File: src/rtl/pipe_stage_reg.sv
// Two-entry skid-buffer pipeline register: full-throughput valid/ready stage with
// registered in_ready, flush, occupancy and a saturating downstream-bubble counter.
module pipe_stage_reg #(
  parameter int DW   = 128,
  parameter int CW   = 16,
  parameter int CNTW = 16
) (
  input  logic            CLK,
  input  logic            nRST,
  input  logic            flush,
  input  logic            in_valid,
  output logic            in_ready,
  input  logic [DW-1:0]   in_data,
  output logic            out_valid,
  input  logic            out_ready,
  output logic [DW-1:0]   out_data,
  output logic [1:0]      occupancy,
  output logic [CNTW-1:0] bubble_cnt
);

  if (DW < 8 || DW > 512) begin : g_bad_dw
    $fatal(1, "pipe_stage_reg: DW=%0d outside 8..512", DW);
  end
  if (CW < 1 || CW > DW) begin : g_bad_cw
    $fatal(1, "pipe_stage_reg: CW=%0d outside 1..DW", CW);
  end
  if (CNTW < 1) begin : g_bad_cntw
    $fatal(1, "pipe_stage_reg: CNTW=%0d must be at least 1", CNTW);
  end

  typedef struct packed {
    logic          vld;
    logic [DW-1:0] data;
  } entry_t;

  entry_t main_q, main_d, skid_q, skid_d;
  logic   enq, deq;

  // in_ready depends only on the skid flop, so out_ready never reaches it combinationally
  assign in_ready  = ~skid_q.vld;
  assign out_valid = main_q.vld;
  assign out_data  = main_q.data;
  assign enq       = in_valid & in_ready;
  assign deq       = main_q.vld & out_ready;

  always_comb begin
    main_d = main_q;
    skid_d = skid_q;
    if (flush) begin
      main_d.vld          = 1'b0;
      skid_d.vld          = 1'b0;
      main_d.data[CW-1:0] = '0;
    end else if (!main_q.vld) begin
      if (enq) main_d = '{vld: 1'b1, data: in_data};
    end else if (!deq) begin
      if (enq) skid_d = '{vld: 1'b1, data: in_data};
    end else if (skid_q.vld) begin
      main_d     = skid_q;
      skid_d.vld = 1'b0;
    end else if (enq) begin
      main_d = '{vld: 1'b1, data: in_data};
    end else begin
      main_d.vld = 1'b0;
    end
  end

  always_ff @(posedge CLK or negedge nRST) begin
    if (!nRST) begin
      main_q     <= '0;
      skid_q     <= '0;
      occupancy  <= 2'd0;
      bubble_cnt <= '0;
    end else begin
      main_q    <= main_d;
      skid_q    <= skid_d;
      occupancy <= {1'b0, main_d.vld} + {1'b0, skid_d.vld};
      // a bubble is a cycle where downstream could take data but none is offered
      if (!main_q.vld && out_ready && !flush && (bubble_cnt != {CNTW{1'b1}}))
        bubble_cnt <= bubble_cnt + 1'b1;
    end
  end

endmodule
File: config.mk
export PLATFORM = asap7
export DESIGN_NAME = pipe_stage_reg
export DESIGN_NICKNAME = d
export VERILOG_FILES = /design/src/rtl/pipe_stage_reg.sv
export SDC_FILE = /design/constraint.sdc
export NUM_CORES = 1
export LEC_CHECK = 0
export BUFFER_PORTS_ARGS = -buffer_cell BUFx2_ASAP7_75t_R
export CAP_MARGIN = 30
export CORE_ASPECT_RATIO = 0.75
export CORE_MARGIN = 0.75
export CORE_UTILIZATION = 40
export CORNER = BC
export CTS_CLUSTER_DIAMETER = 5
export DETAILED_ROUTE_END_ITERATION = 8
export HOLD_SLACK_MARGIN = 12.0
export PLACE_DENSITY = 0.63
export SYNTH_ARGS = -nofsm -noshare
export SYNTH_HDL_FRONTEND = slang
export SYNTH_SLANG_ARGS = --single-unit
export TNS_END_PERCENT = 5
File: constraint.sdc
# times in ps, capacitances in fF
create_clock -name CLK -period 205 [get_ports CLK]
set_input_delay 41 -clock CLK [delete_from_list [all_inputs] [get_ports CLK]]
set_output_delay 41 -clock CLK [all_outputs]
set_load 5 [all_outputs]
==> out/results.txt, run 1 <==
Based on the critical path, the design can be clocked at up to 4670 MHz. Synthesis inferred 276 register bits. The run gives 2576 as the count of placed standard cells in the final layout, fillers left out. The floorplan step defined a die boundary enclosing 603 µm².

The tools report the count of pins over their slew limit as 0. The run gives 0 as the total overflow reported by the global router. The net count of the finished layout is 2495.

The run gives 0.564 as the weighted congestion reported at the end of routability-driven placement. The tightest min-delay check is of the input pin to asynchronous set/reset pin type. The height of the die was 21.5 µm.

From left edge to right edge, the die measures 28.1 µm. In the synthesized netlist the dominant register cell turns out to be DFFASRHQNx1_ASAP7_75t_R. The synthesized-area fraction occupied by ao, oa, aoi and oai cells works out to 0.320. Entering global routing, the biggest net connects 62 pins.

The root buffer cell chosen for the clock tree is BUFx8_ASAP7_75t_R. Walking the worst path, the cells encountered are BUFx3 -> BUFx4 -> AO32x1 -> OA21x2. Cell with the largest stage delay on the worst path: DFFASRHQNx1_ASAP7_75t_R. Before antenna repair, the detailed router went through 4 iterations. The run finished, with violations left. The logs give 0.113 for the total routing resource utilization after global routing and 73 for the total of endpoints with negative setup slack in the final report. The initialized floorplan defines 73 standard-cell rows. Max-cap violations in this run came to 0. The number of vias after detailed routing is 18000, and the critical path buffer and inverter count is 2. The slew at the pin closest to its max-slew limit was 160 ps; the average via count per standard cell was 6.98. Ranked by total cell area, the synthesized netlist is headed by DFFASRHQNx1_ASAP7_75t_R 49%, AO31x2_ASAP7_75t_R 12%, AO32x1_ASAP7_75t_R 7.0%.

The run gives -9 ps as the worst setup slack for register-to-register paths. Worst hold-check slack: 17.5 ps. Power spread over the standard cell area amounts to 29000 mW/mm². By count the netlist is led by 279 x INVx1_ASAP7_75t_R, 276 x DFFASRHQNx1_ASAP7_75t_R, 132 x AO21x1_ASAP7_75t_R. STA classifies the critical path endpoint as a flip-flop. Summed over all layers, the routed wires come to 5740 µm. From synthesis to final layout, the design area changed by 42.5%. Summed over all nets, wire length on M3 after detailed routing comes to 2690 µm.

Buffers placed on the I/O ports in this run total 280. The share of cells above drive strength 1 was 0.472. Worst path setup slack after routing: -9.12 ps. In the post-synthesis netlist, the cell with the most instances is INVx1_ASAP7_75t_R. The synthesized-area fraction occupied by and/or/nand/nor cells was 0.0726; the antenna violation net count after detailed routing was 0. The tree built by TritonCTS fans out to 276 sinks. The logs give 1 for the count of yosys warnings during synthesis and 2100 µm for the post-route M2 wirelength.

The run gives 3650 µm as the sum of net half-perimeters after detailed placement. The logs give 2 for the count of H-tree levels built during CTS and 5.26 ps for the worst slack at placement. The logs give 0.578 for the post-route core utilization and 0.500 for the max-slew headroom at the worst pin. After synthesis, the largest family of logic cells by area is compound AO/OA/AOI/OAI gates.

The number of antenna diodes in the final layout is 0. The logs give 0.406 for the initial core utilization and 0 for the number of failing hold endpoints at the final stage. Clock skew on the completed layout was measured at 7.78 ps. Of all cell types, the one taking the most synthesized area is DFFASRHQNx1_ASAP7_75t_R. Wire segments on M4 add up to 762 µm in the final route. In the routed design, unresolved DRC markers number 0.

STA puts the critical path data arrival time at 266 ps. The critical path required time is 257 ps, and the highest net fanout along the worst path is 61. The synthesized area per cell is 0.154 µm². In this run, placement finished with an instance count of 2096. The share of synthesized cell area in full adder, half adder and majority cells was 0. The clock slew at the register clock pins of the worst setup and hold paths is 9 ps. The area fraction of the dominant cell type after synthesis was 0.493. Setup repair after global routing could not meet its margin everywhere. TritonCTS built the clock tree. Summed over all cells, the static leakage comes to 148 nW.

The worst path in the final design needs a cycle of 214 ps, including I/O delays and setup. For the worst-skew pair, the clock arrives at the later sink with an insertion delay of 71 ps. Longest individual stage delay on the worst path: 42 ps.

The checks that failed: setup timing. The fraction of registers with async set or reset after synthesis is 1.00, and the xor/xnor share of the synthesized area is 0.00632. The synthesized instance count is 1376, and the number of I/O pins is 281.

The run gives 524 µm² as the core area. The run gives 0.493 as the part of the Yosys area used for sequential elements. After detailed routing, the average wire length per cell comes to 2.23 µm.

The mapped netlist covers 212 µm². The violation count after the first detailed-route iteration was 473; the post-route fraction of the period consumed by the critical path was 1.04. In this design, the largest share of critical-path delay is due to buffers and inverters. The first global-routing pass estimated 8810 µm of wire.

Count of unique library cells instantiated by Yosys: 34. By startpoint and endpoint, the worst setup path is classified as flip-flop to flip-flop. The nature of the critical path startpoint is a flip-flop. TritonCTS created 41 clock buffers. The longest clock path from root to sink contains 3 buffers.

The logs give 16700 for the number of global-route vias before repair and 12400 µV for the maximum VDD drop.
worst min-delay path, delay by kind of cell:
kind | cells | cell delay (ps)
buffers and inverters | 4 | 63
per-layer routing:
| layer | GRT usage | share of wire | vias up |
|---|---|---|---|
| M1 | - | - | 6387 |
| M4 | 0.0338 | 0.13 | 232 |
| M3 | 0.219 | 0.47 | 1483 |
| M2 | 0.278 | 0.37 | 9868 |
| M6 | 0 | 0 | 0 |
| M7 | 0 | 0 | - |
| M5 | 0.0247 | 0.032 | 0 |
worst paths after layout:
| path | endpoint | cells past startpoint | start |
|---|---|---|---|
| worst min register to register | bubble_cnt[15] | 1 | bubble_cnt[15] |
| worst max-delay path | out_data[41] | 4 | skid_q[128] |
| min in group CLK | skid_q[119] | 5 | in_data[119] |
| worst max register to register | out_data[41] | 4 | skid_q[128] |
| worst min-delay path | occupancy[1] | 4 | nRST |
| max in group asynchronous | out_data[80] | 4 | nRST |
kinds of logic (layout without fill, tap and decap cells):
group / count (synthesis) / count (layout)
DFF: 276 / 276
and+or+nand+nor: 168 / 168
xor gates and xnor gates: 8 / 8
AOI/OAI and AO/OA: 515 / 515
other: 1 / 276
buffers and inverters: 408 / 1150
cell type report:
cell class	count	area, µm²
clock inverter	23	3.13
tap	183	5.34
timing repair buffer	796	65.9
tie	276	12.1
fill	2505	221
clock buffer	51	14.2
multi-input combinational	691	85.0
inverter	280	12.5
sequential	276	105
placed cells by master, fill, tap and decap left out, drive strengths merged:
cell         n
AO31       112
OR5          4
NAND2        3
AOI21        7
XNOR2        8
TIEHI      276
BUF        847
INV        299
OR3          4
AND4         1
AOI22        1
OA21       115
NAND3        1
AO32       128
OR4         12
OAI21        2
AO21       132
NOR3         3
NOR2       131
CKINVDC      4
DFFASRHQN  276
OR2          2
AND3         4
OA211        2
AO22        16
AND2         3
registers in the layout, summed over array words and instances, names as in the netlist:
name and flops:
bubble_cnt 16, skid_q 129, out_valid 1, out_data 128, occupancy 2
timing repair:
item                       4_1_cts  5_1_grt
hold buffers                   392        0
setup buffers                    7        2
gates cloned                     2        3
hold endpoints to repair       278        0
gates resized for setup         22       50
setup endpoints to repair        9      182
pin swaps                        0       10
metrics by stage:
step / cell area, µm² / power, mW / TNS [ps]
after CTS: 300 / 8.74 / -7.50
final: 303 / 8.77 / -224
after detailed placement: 253 / 5.39 / 0
after floorplan: 225 / 4.76 / 0
after global placement: 253 / 5.37 / 0
after global routing: 303 / 9.00 / -380
power by group:
part	internal [mW]	switching, mW
Sequential	2.51	0.310
Clock	2.02	1.14
Combinational	1.37	1.42
No activity file was read; power rests on OpenSTA's default activity.
==> inputs of run 2 (changes only) <==
Settings changed: RECOVER_POWER from default to 100.
==> run 2 against run 1 <==
  * The flow still finishes with violations (setup timing)
  * Worst hold slack improved by 0.22 ps
  * Sequential share of layout area increased by 0.062 points
  * Register-to-register slack got worse by 3 ps
  * Final cell count unchanged
  * Via count about the same
  * Utilization decreased by 0.10 points
  * Combinational power about the same
  * Clock skew about the same
  * Non-clock buffer count unchanged
  * Die area unchanged
==> out/results.txt, run 2 (synthesis results as in run 1) <==
The flow ran to the end, but the final reports show violations. The checks that failed: setup timing. The number of flip-flops under the largest register name was 129; the height of the die was 21.5 µm.

The clock period minus final worst setup slack is 217 ps, and the critical path required time is 257 ps. Data arrives at the worst endpoint at 269 ps. The post-route fraction of the period consumed by the critical path was 1.06. In this run the worst setup path terminates at out_data[41]. The multi-input combinational cells in the finished layout cover a total of 85.0 µm².

Counting the fill cells in the layout gives 2512. The tools report the endpoint class of the critical path as a flip-flop. The design draws 8.76 mW. Setup repair after global routing could not meet its margin everywhere. Clock latency on the worst-skew pair, taken at its later pin, is 71 ps. The first global-routing pass estimated 8810 µm of wire.

The post-route core utilization is 0.577, and the deepest clock path buffer count is 3. The area growth from synthesis to layout is 42.3%. The tools report the worst flop-to-flop path endpoint as out_data[41].

For flop-to-flop paths, the worst setup slack is -12 ps. The detail route stage leaves a number of antenna-violating nets equal to 0. Entering global routing, the biggest net connects 62 pins.

The library cell used most frequently in the layout, excluding fill and tap cells, is BUFx2_ASAP7_75t_R. After clock tree synthesis, the clock-pin slew on the worst setup and hold paths is 12 ps. The nature of the critical path startpoint was a flip-flop.

The number of vias after detailed routing was 18000. Power density of the placed cells: 29000 mW/mm². On the critical path, the stage with the largest delay is an instance of DFFASRHQNx1_ASAP7_75t_R. Per-cell routed wire length: 2.23 µm. The logs give 5740 µm for the detailed-route wire length and 17.7 ps for the worst hold-check slack. The longest individual stage delay on the worst path came out at 42 ps. The critical path is of the flip-flop to flip-flop type. In this run the clock root is driven by a BUFx8_ASAP7_75t_R. The total overflow reported by the global router is 0. skid_q holds more flip-flops than any other register. Summing all non-filler instances in the final layout gives an area of 302 µm². The cell area reported after detailed placement was 253 µm²; the number of buffers added on ports was 280.

The number of CTS-inserted buffers came out at 41. 281 I/O pins were placed. The final layout contains 2495 nets. The run gives 0 as the post-detailed-route DRC marker count.

Measured in cells, the most critical reg-to-reg path has a length of 4. The count of pins over their slew limit is 0, and the sum of net half-perimeters after detailed placement is 3650 µm. Counting tap cells, the placed design contains a total of 2096 instances.

The total length of routed M4 wires is 766 µm, and the average via count per standard cell is 6.98. TritonCTS built the clock tree. Walking the worst path, the cells encountered are BUFx2 -> BUFx4 -> AO32x1 -> OA21x2. The count of placed standard cells in the final layout, fillers left out was 2576; the setup clock skew after layout was 7.77 ps.

The worst slack at placement is 5.26 ps, and the highest net fanout along the worst path is 61. The run gives 0.564 as the weighted congestion reported at the end of routability-driven placement. The run gives 0.406 as the initial core utilization. For the max-slew headroom at the worst pin, the log shows 0.423.

Startpoint of the worst register-to-register path: skid_q[128]. In this run the worst setup path begins at skid_q[128]. The core area is 524 µm².

The logs give 2100 µm for the post-route M2 wirelength and 73 for the number of rows created at floorplan. From left edge to right edge, the die measures 28.1 µm. Registers take 105 µm². The top cell types in the final layout, fill and taps aside, are 675 x BUFx2_ASAP7_75t_R, 276 x DFFASRHQNx1_ASAP7_75t_R, 276 x TIEHIx1_ASAP7_75t_R. The detailed router finished its first iteration with 471 violations. After detailed routing, the M3 layer carries 2690 µm of wire.

The floorplan step defined a die boundary enclosing 603 µm². Max-cap violations in this run came to 0. The logs give 16700 for the number of global-route vias before repair and 276 for the clock sink total. Summed over all cells, the static leakage comes to 147 nW.

The first detailed-routing pass took 4 iterations. For the total routing resource utilization after global routing, the log shows 0.113. The number of failing hold endpoints at the final stage is 0. The share of cells above drive strength 1 is 0.472. For the count of H-tree levels built during CTS, the log shows 2.

The worst path setup slack after routing is -12.4 ps. The highest clock rate is 4600 MHz. Kind of path behind the tightest hold check: input pin to flip-flop. For the final routed database, the setup TNS stands at -266 ps. Setup violations remaining at the end of the flow were counted as 71.

The number of inserted diodes was 0; the slew at the pin closest to its max-slew limit was 185 ps. For the maximum VDD drop, the log shows 12400 µV.
[run 2: cell types whose count changed in the layout (fill, tap and decap cells not counted)]
cell / change
BUFx4f_ASAP7_75t_R: -1
BUFx2_ASAP7_75t_R: +13
BUFx3_ASAP7_75t_R: -6
BUFx5_ASAP7_75t_R: -1
BUFx6f_ASAP7_75t_R: -5
[run 2: where the power goes]
group	internal [mW]	switching, mW
Sequential	2.51	0.309
Combinational	1.36	1.42
Clock	2.02	1.14
[run 2: what timing repair did]
item / in CTS / in global routing
cloned: 2 / 3
gates resized for setup: 22 / 50
hold buffers: 392 / 0
hold endpoints to repair: 278 / 0
pin swaps: 0 / 10
setup buffers: 7 / 2
endpoints found under the setup margin: 9 / 182
[run 2: cell type report]
type,instances,share of cell area
Tap cell,183,0.0177
Inverter,280,0.0412
Clock inverter,23,0.0104
Timing Repair Buffer,796,0.216
Multi-Input combinational cell,691,0.281
Tie cell,276,0.0399
Clock buffer,51,0.0471
Sequential cell,276,0.346
[run 2: how the worst min path moves through the flow]
stage	startpoint	end	slack [ps]	depth (start not counted)
floorplan	nRST	bubble_cnt[0]	24	0
global placement	bubble_cnt[15]	bubble_cnt[15]	40	1
detailed placement	bubble_cnt[15]	bubble_cnt[15]	40	1
CTS	in_data[22]	skid_q[22]	14	5
global route	in_data[118]	skid_q[118]	14	5
finish	in_data[119]	skid_q[119]	18	5
[run 2: critical path: cells and delay by family, from the launching register on]
kind	cells	cell delay [ps]
compound gates	2	52
buf+inv	2	57
flops	1	42
[run 2: per-layer routing]
metal  GRT usage  part of all wire
M3         0.219              0.47
M2         0.278              0.37
M6             0                 0
M5        0.0247             0.032
M7             0           0.00017
M4        0.0338              0.13
==> inputs of run 3 (changes only) <==
--- a/config.mk
+++ b/config.mk
@@ -6,5 +6,5 @@
 export NUM_CORES = 1
 export LEC_CHECK = 0
-export BUFFER_PORTS_ARGS = -buffer_cell BUFx2_ASAP7_75t_R
+export BUFFER_PORTS_ARGS = -buffer_cell BUFx3_ASAP7_75t_R
 export CAP_MARGIN = 30
 export CORE_ASPECT_RATIO = 0.75
==> constraint.sdc (replaced) <==
# times in ps, capacitances in fF
create_clock -name CLK -period 205 [get_ports CLK]
set_input_delay 41 -clock CLK [delete_from_list [all_inputs] [get_ports CLK]]
set_output_delay 41 -clock CLK [all_outputs]
set_load 2 [all_outputs]
==> run 3 against run 2 <==
  * The flow still finishes with violations (setup timing)
  * Sequential power is essentially flat
  * Clock power shrank 2%
  * Utilization increased by 1.3 points
  * Non-clock buffer count rose by 5
  * Global-route usage barely moved
  * Sequential share of layout area fell by 0.74 points
  * Critical path depth increased by 4
  * Critical endpoint is now out_data[83]
==> out/results.txt, run 3 (synthesis results as in run 1) <==
Number of failing hold endpoints at the final stage: 0. The flow ran to the end, but the final reports show violations. The count of pins over their slew limit is 0.

The tools report the antenna violation net count after detailed routing as 0. 281 I/O pins were placed. The tools report the pin count of the biggest net entering global routing as 57. The path class of the tightest hold or removal check is input pin to flip-flop.

The routed design has 5810 µm of wire. The tools report the data arrival time of the critical path as 271 ps. Final hold analysis gives a worst-case slack of 14.4 ps.

The routing usage on M4 came out at 0.0328. The clock slew at the register clock pins of the worst setup and hold paths came out at 10 ps. Total power for the finished layout comes to 8.67 mW. The logs give 0.590 for the post-route core utilization and -4.61 ps for the worst path setup slack after routing. STA classifies the critical path startpoint as a flip-flop.

The highest net fanout along the worst path works out to 22. From synthesis to final layout, the design area changed by 45.4%. The cell area reported after detailed placement is 257 µm², and the share of cells above drive strength 1 is 0.469. Based on the critical path, the design can be clocked at up to 4770 MHz. The clock period minus final worst setup slack was 210 ps.

Summing all multi-input logic gate instances after layout gives 84.9 µm². The tools report the violation count after the first detailed-route iteration as 376. The tools report the root buffer cell as BUFx8_ASAP7_75t_R. The M2 track demand over resource in global routing came out at 0.283. For the total routing resource utilization after global routing, the log shows 0.113. Number of CTS-inserted buffers: 39.

Net total in the final layout: 2498. The total overflow reported by the global router was 0. The critical path required time was 266 ps; the height of the die was 21.5 µm. Port buffering added 280 buffers. 0 antenna diodes ended up in the layout. The slew at the pin closest to its max-slew limit works out to 137 ps. The number of flip-flops under the largest register name came out at 129. The pre-antenna-repair detailed-routing pass consisted of 4 iterations. The critical setup path kind is flip-flop to flip-flop. Once layout is done, the placed cells without fillers occupy 309 µm².

Counting the fill cells in the layout gives 2475. Across the run, the number of max-cap violations was 0. The die is 28.1 µm wide.

The congestion estimate from routability-driven global placement came to 0.559. Setup violations remaining at the end of the flow were counted as 40. The max-slew headroom at the worst pin came out at 0.572. The number of global-route vias before repair is 16400. For the count of H-tree levels built during CTS, the log shows 2.

The clock arrives with 7.63 ps of skew. Counting flops per register, the top entry is skid_q. Setup repair after global routing could not meet its margin everywhere. Most utilized layer in the global route result: M2. STA classifies the critical path endpoint as a flip-flop. Detailed placement ended at an HPWL of 3650 µm. The commonest non-fill, non-tap cell in the layout is BUFx2_ASAP7_75t_R. The logs give 17800 for the number of vias after detailed routing and 0 for the post-detailed-route DRC marker count.

After floorplanning, the core was divided into 73 placement rows. The per-cell routed wire length is 2.25 µm, and the M3 routing resource usage after global routing is 0.218. The checks that failed: setup timing. Registers take 105 µm². The post-route fraction of the period consumed by the critical path was 1.02; the maximum VDD drop was 13800 µV.

The initial core utilization is 0.406, and the clock insertion delay at the later pin of the skew report is 71 ps. The power density of the placed cells was 28100 mW/mm². The tools report the wire length of the first global-routing pass as 8820 µm. In the layout the commonest cells are 406 x BUFx2_ASAP7_75t_R, 325 x BUFx3_ASAP7_75t_R, 276 x INVx1_ASAP7_75t_R, 276 x DFFASRHQNx1_ASAP7_75t_R, 276 x TIEHIx1_ASAP7_75t_R. Counting along the longest clock path gives a buffer depth of 3. In the routed layout, each cell is associated on average with a via count of 6.91.

Across all register-to-register paths, the minimum setup slack is -5 ps. For this design, the sink count on the clock tree is 276. The total leakage power was 155 nW; the core area was 524 µm². The die covers 603 µm². TritonCTS built the clock tree.
-- run 3: final cells by class --
cell class | instances | area share
tie cells | 276 | 0.0391
clock buffers | 48 | 0.0446
inverters | 280 | 0.0399
repair buffers | 801 | 0.232
clock inverters | 22 | 0.0135
well taps | 183 | 0.0173
multi-input cells | 691 | 0.275
flip-flops and latches | 276 | 0.339
-- run 3: routing by layer --
layer	routed length [µm]	share of wire	vias up
M7	0	0	-
M6	0	0	0
M5	175	0.030	0
M4	743	0.13	230
M3	2710	0.47	1385
M2	2180	0.37	9800
M1	-	-	6392
-- run 3: metrics by stage --
step	cells	setup slack (ps)	setup TNS, ps
4_1_cts	2552	-3.12	-29.4
2_1_floorplan	1651	6.13	0
6_report	2577	-4.61	-64.7
5_1_grt	2577	-9.50	-494
3_3_place_gp	2082	2.56	0
3_5_place_dp	2082	1.07	0
-- run 3: worst max-delay path, cell delays in order (launching register included) --
cell,delay [ps]
DFFASRHQNx1_ASAP7_75t_R,45
BUFx6f_ASAP7_75t_R,18
BUFx6f_ASAP7_75t_R,13
AND2x4_ASAP7_75t_R,13
AO21x2_ASAP7_75t_R,26
BUFx6f_ASAP7_75t_R,19
BUFx12f_ASAP7_75t_R,14
AO32x1_ASAP7_75t_R,27
OA21x2_ASAP7_75t_R,17
-- run 3: power by group --
part           total (mW)  leakage, nW  internal [mW]  switching (mW)
registers            2.81         32.4           2.51           0.307
clock network        3.10         15.7           1.97            1.13
logic                2.75          107           1.55            1.20
total                8.67          155           6.02            2.64
-- run 3: path summary, 6_finish.rpt --
| path | start | endpoint | depth (start not counted) |
|---|---|---|---|
| setup reg to reg | out_valid | out_data[83] | 8 |
| setup / recovery | out_valid | out_data[83] | 8 |
| hold / removal | in_data[96] | out_data[96] | 4 |
| min in group asynchronous | nRST | skid_q[13] | 4 |
| max in group asynchronous | nRST | skid_q[119] | 4 |
| hold reg to reg | bubble_cnt[15] | bubble_cnt[15] | 1 |
-- run 3: timing repair --
item / CTS / global route
setup buffers: 5 / 17
pin swaps: 2 / 90
hold buffers: 394 / 0
endpoints found under the hold margin: 300 / 0
endpoints found under the setup margin: 2 / 217
gates cloned: 1 / 8
resized for setup: 12 / 41
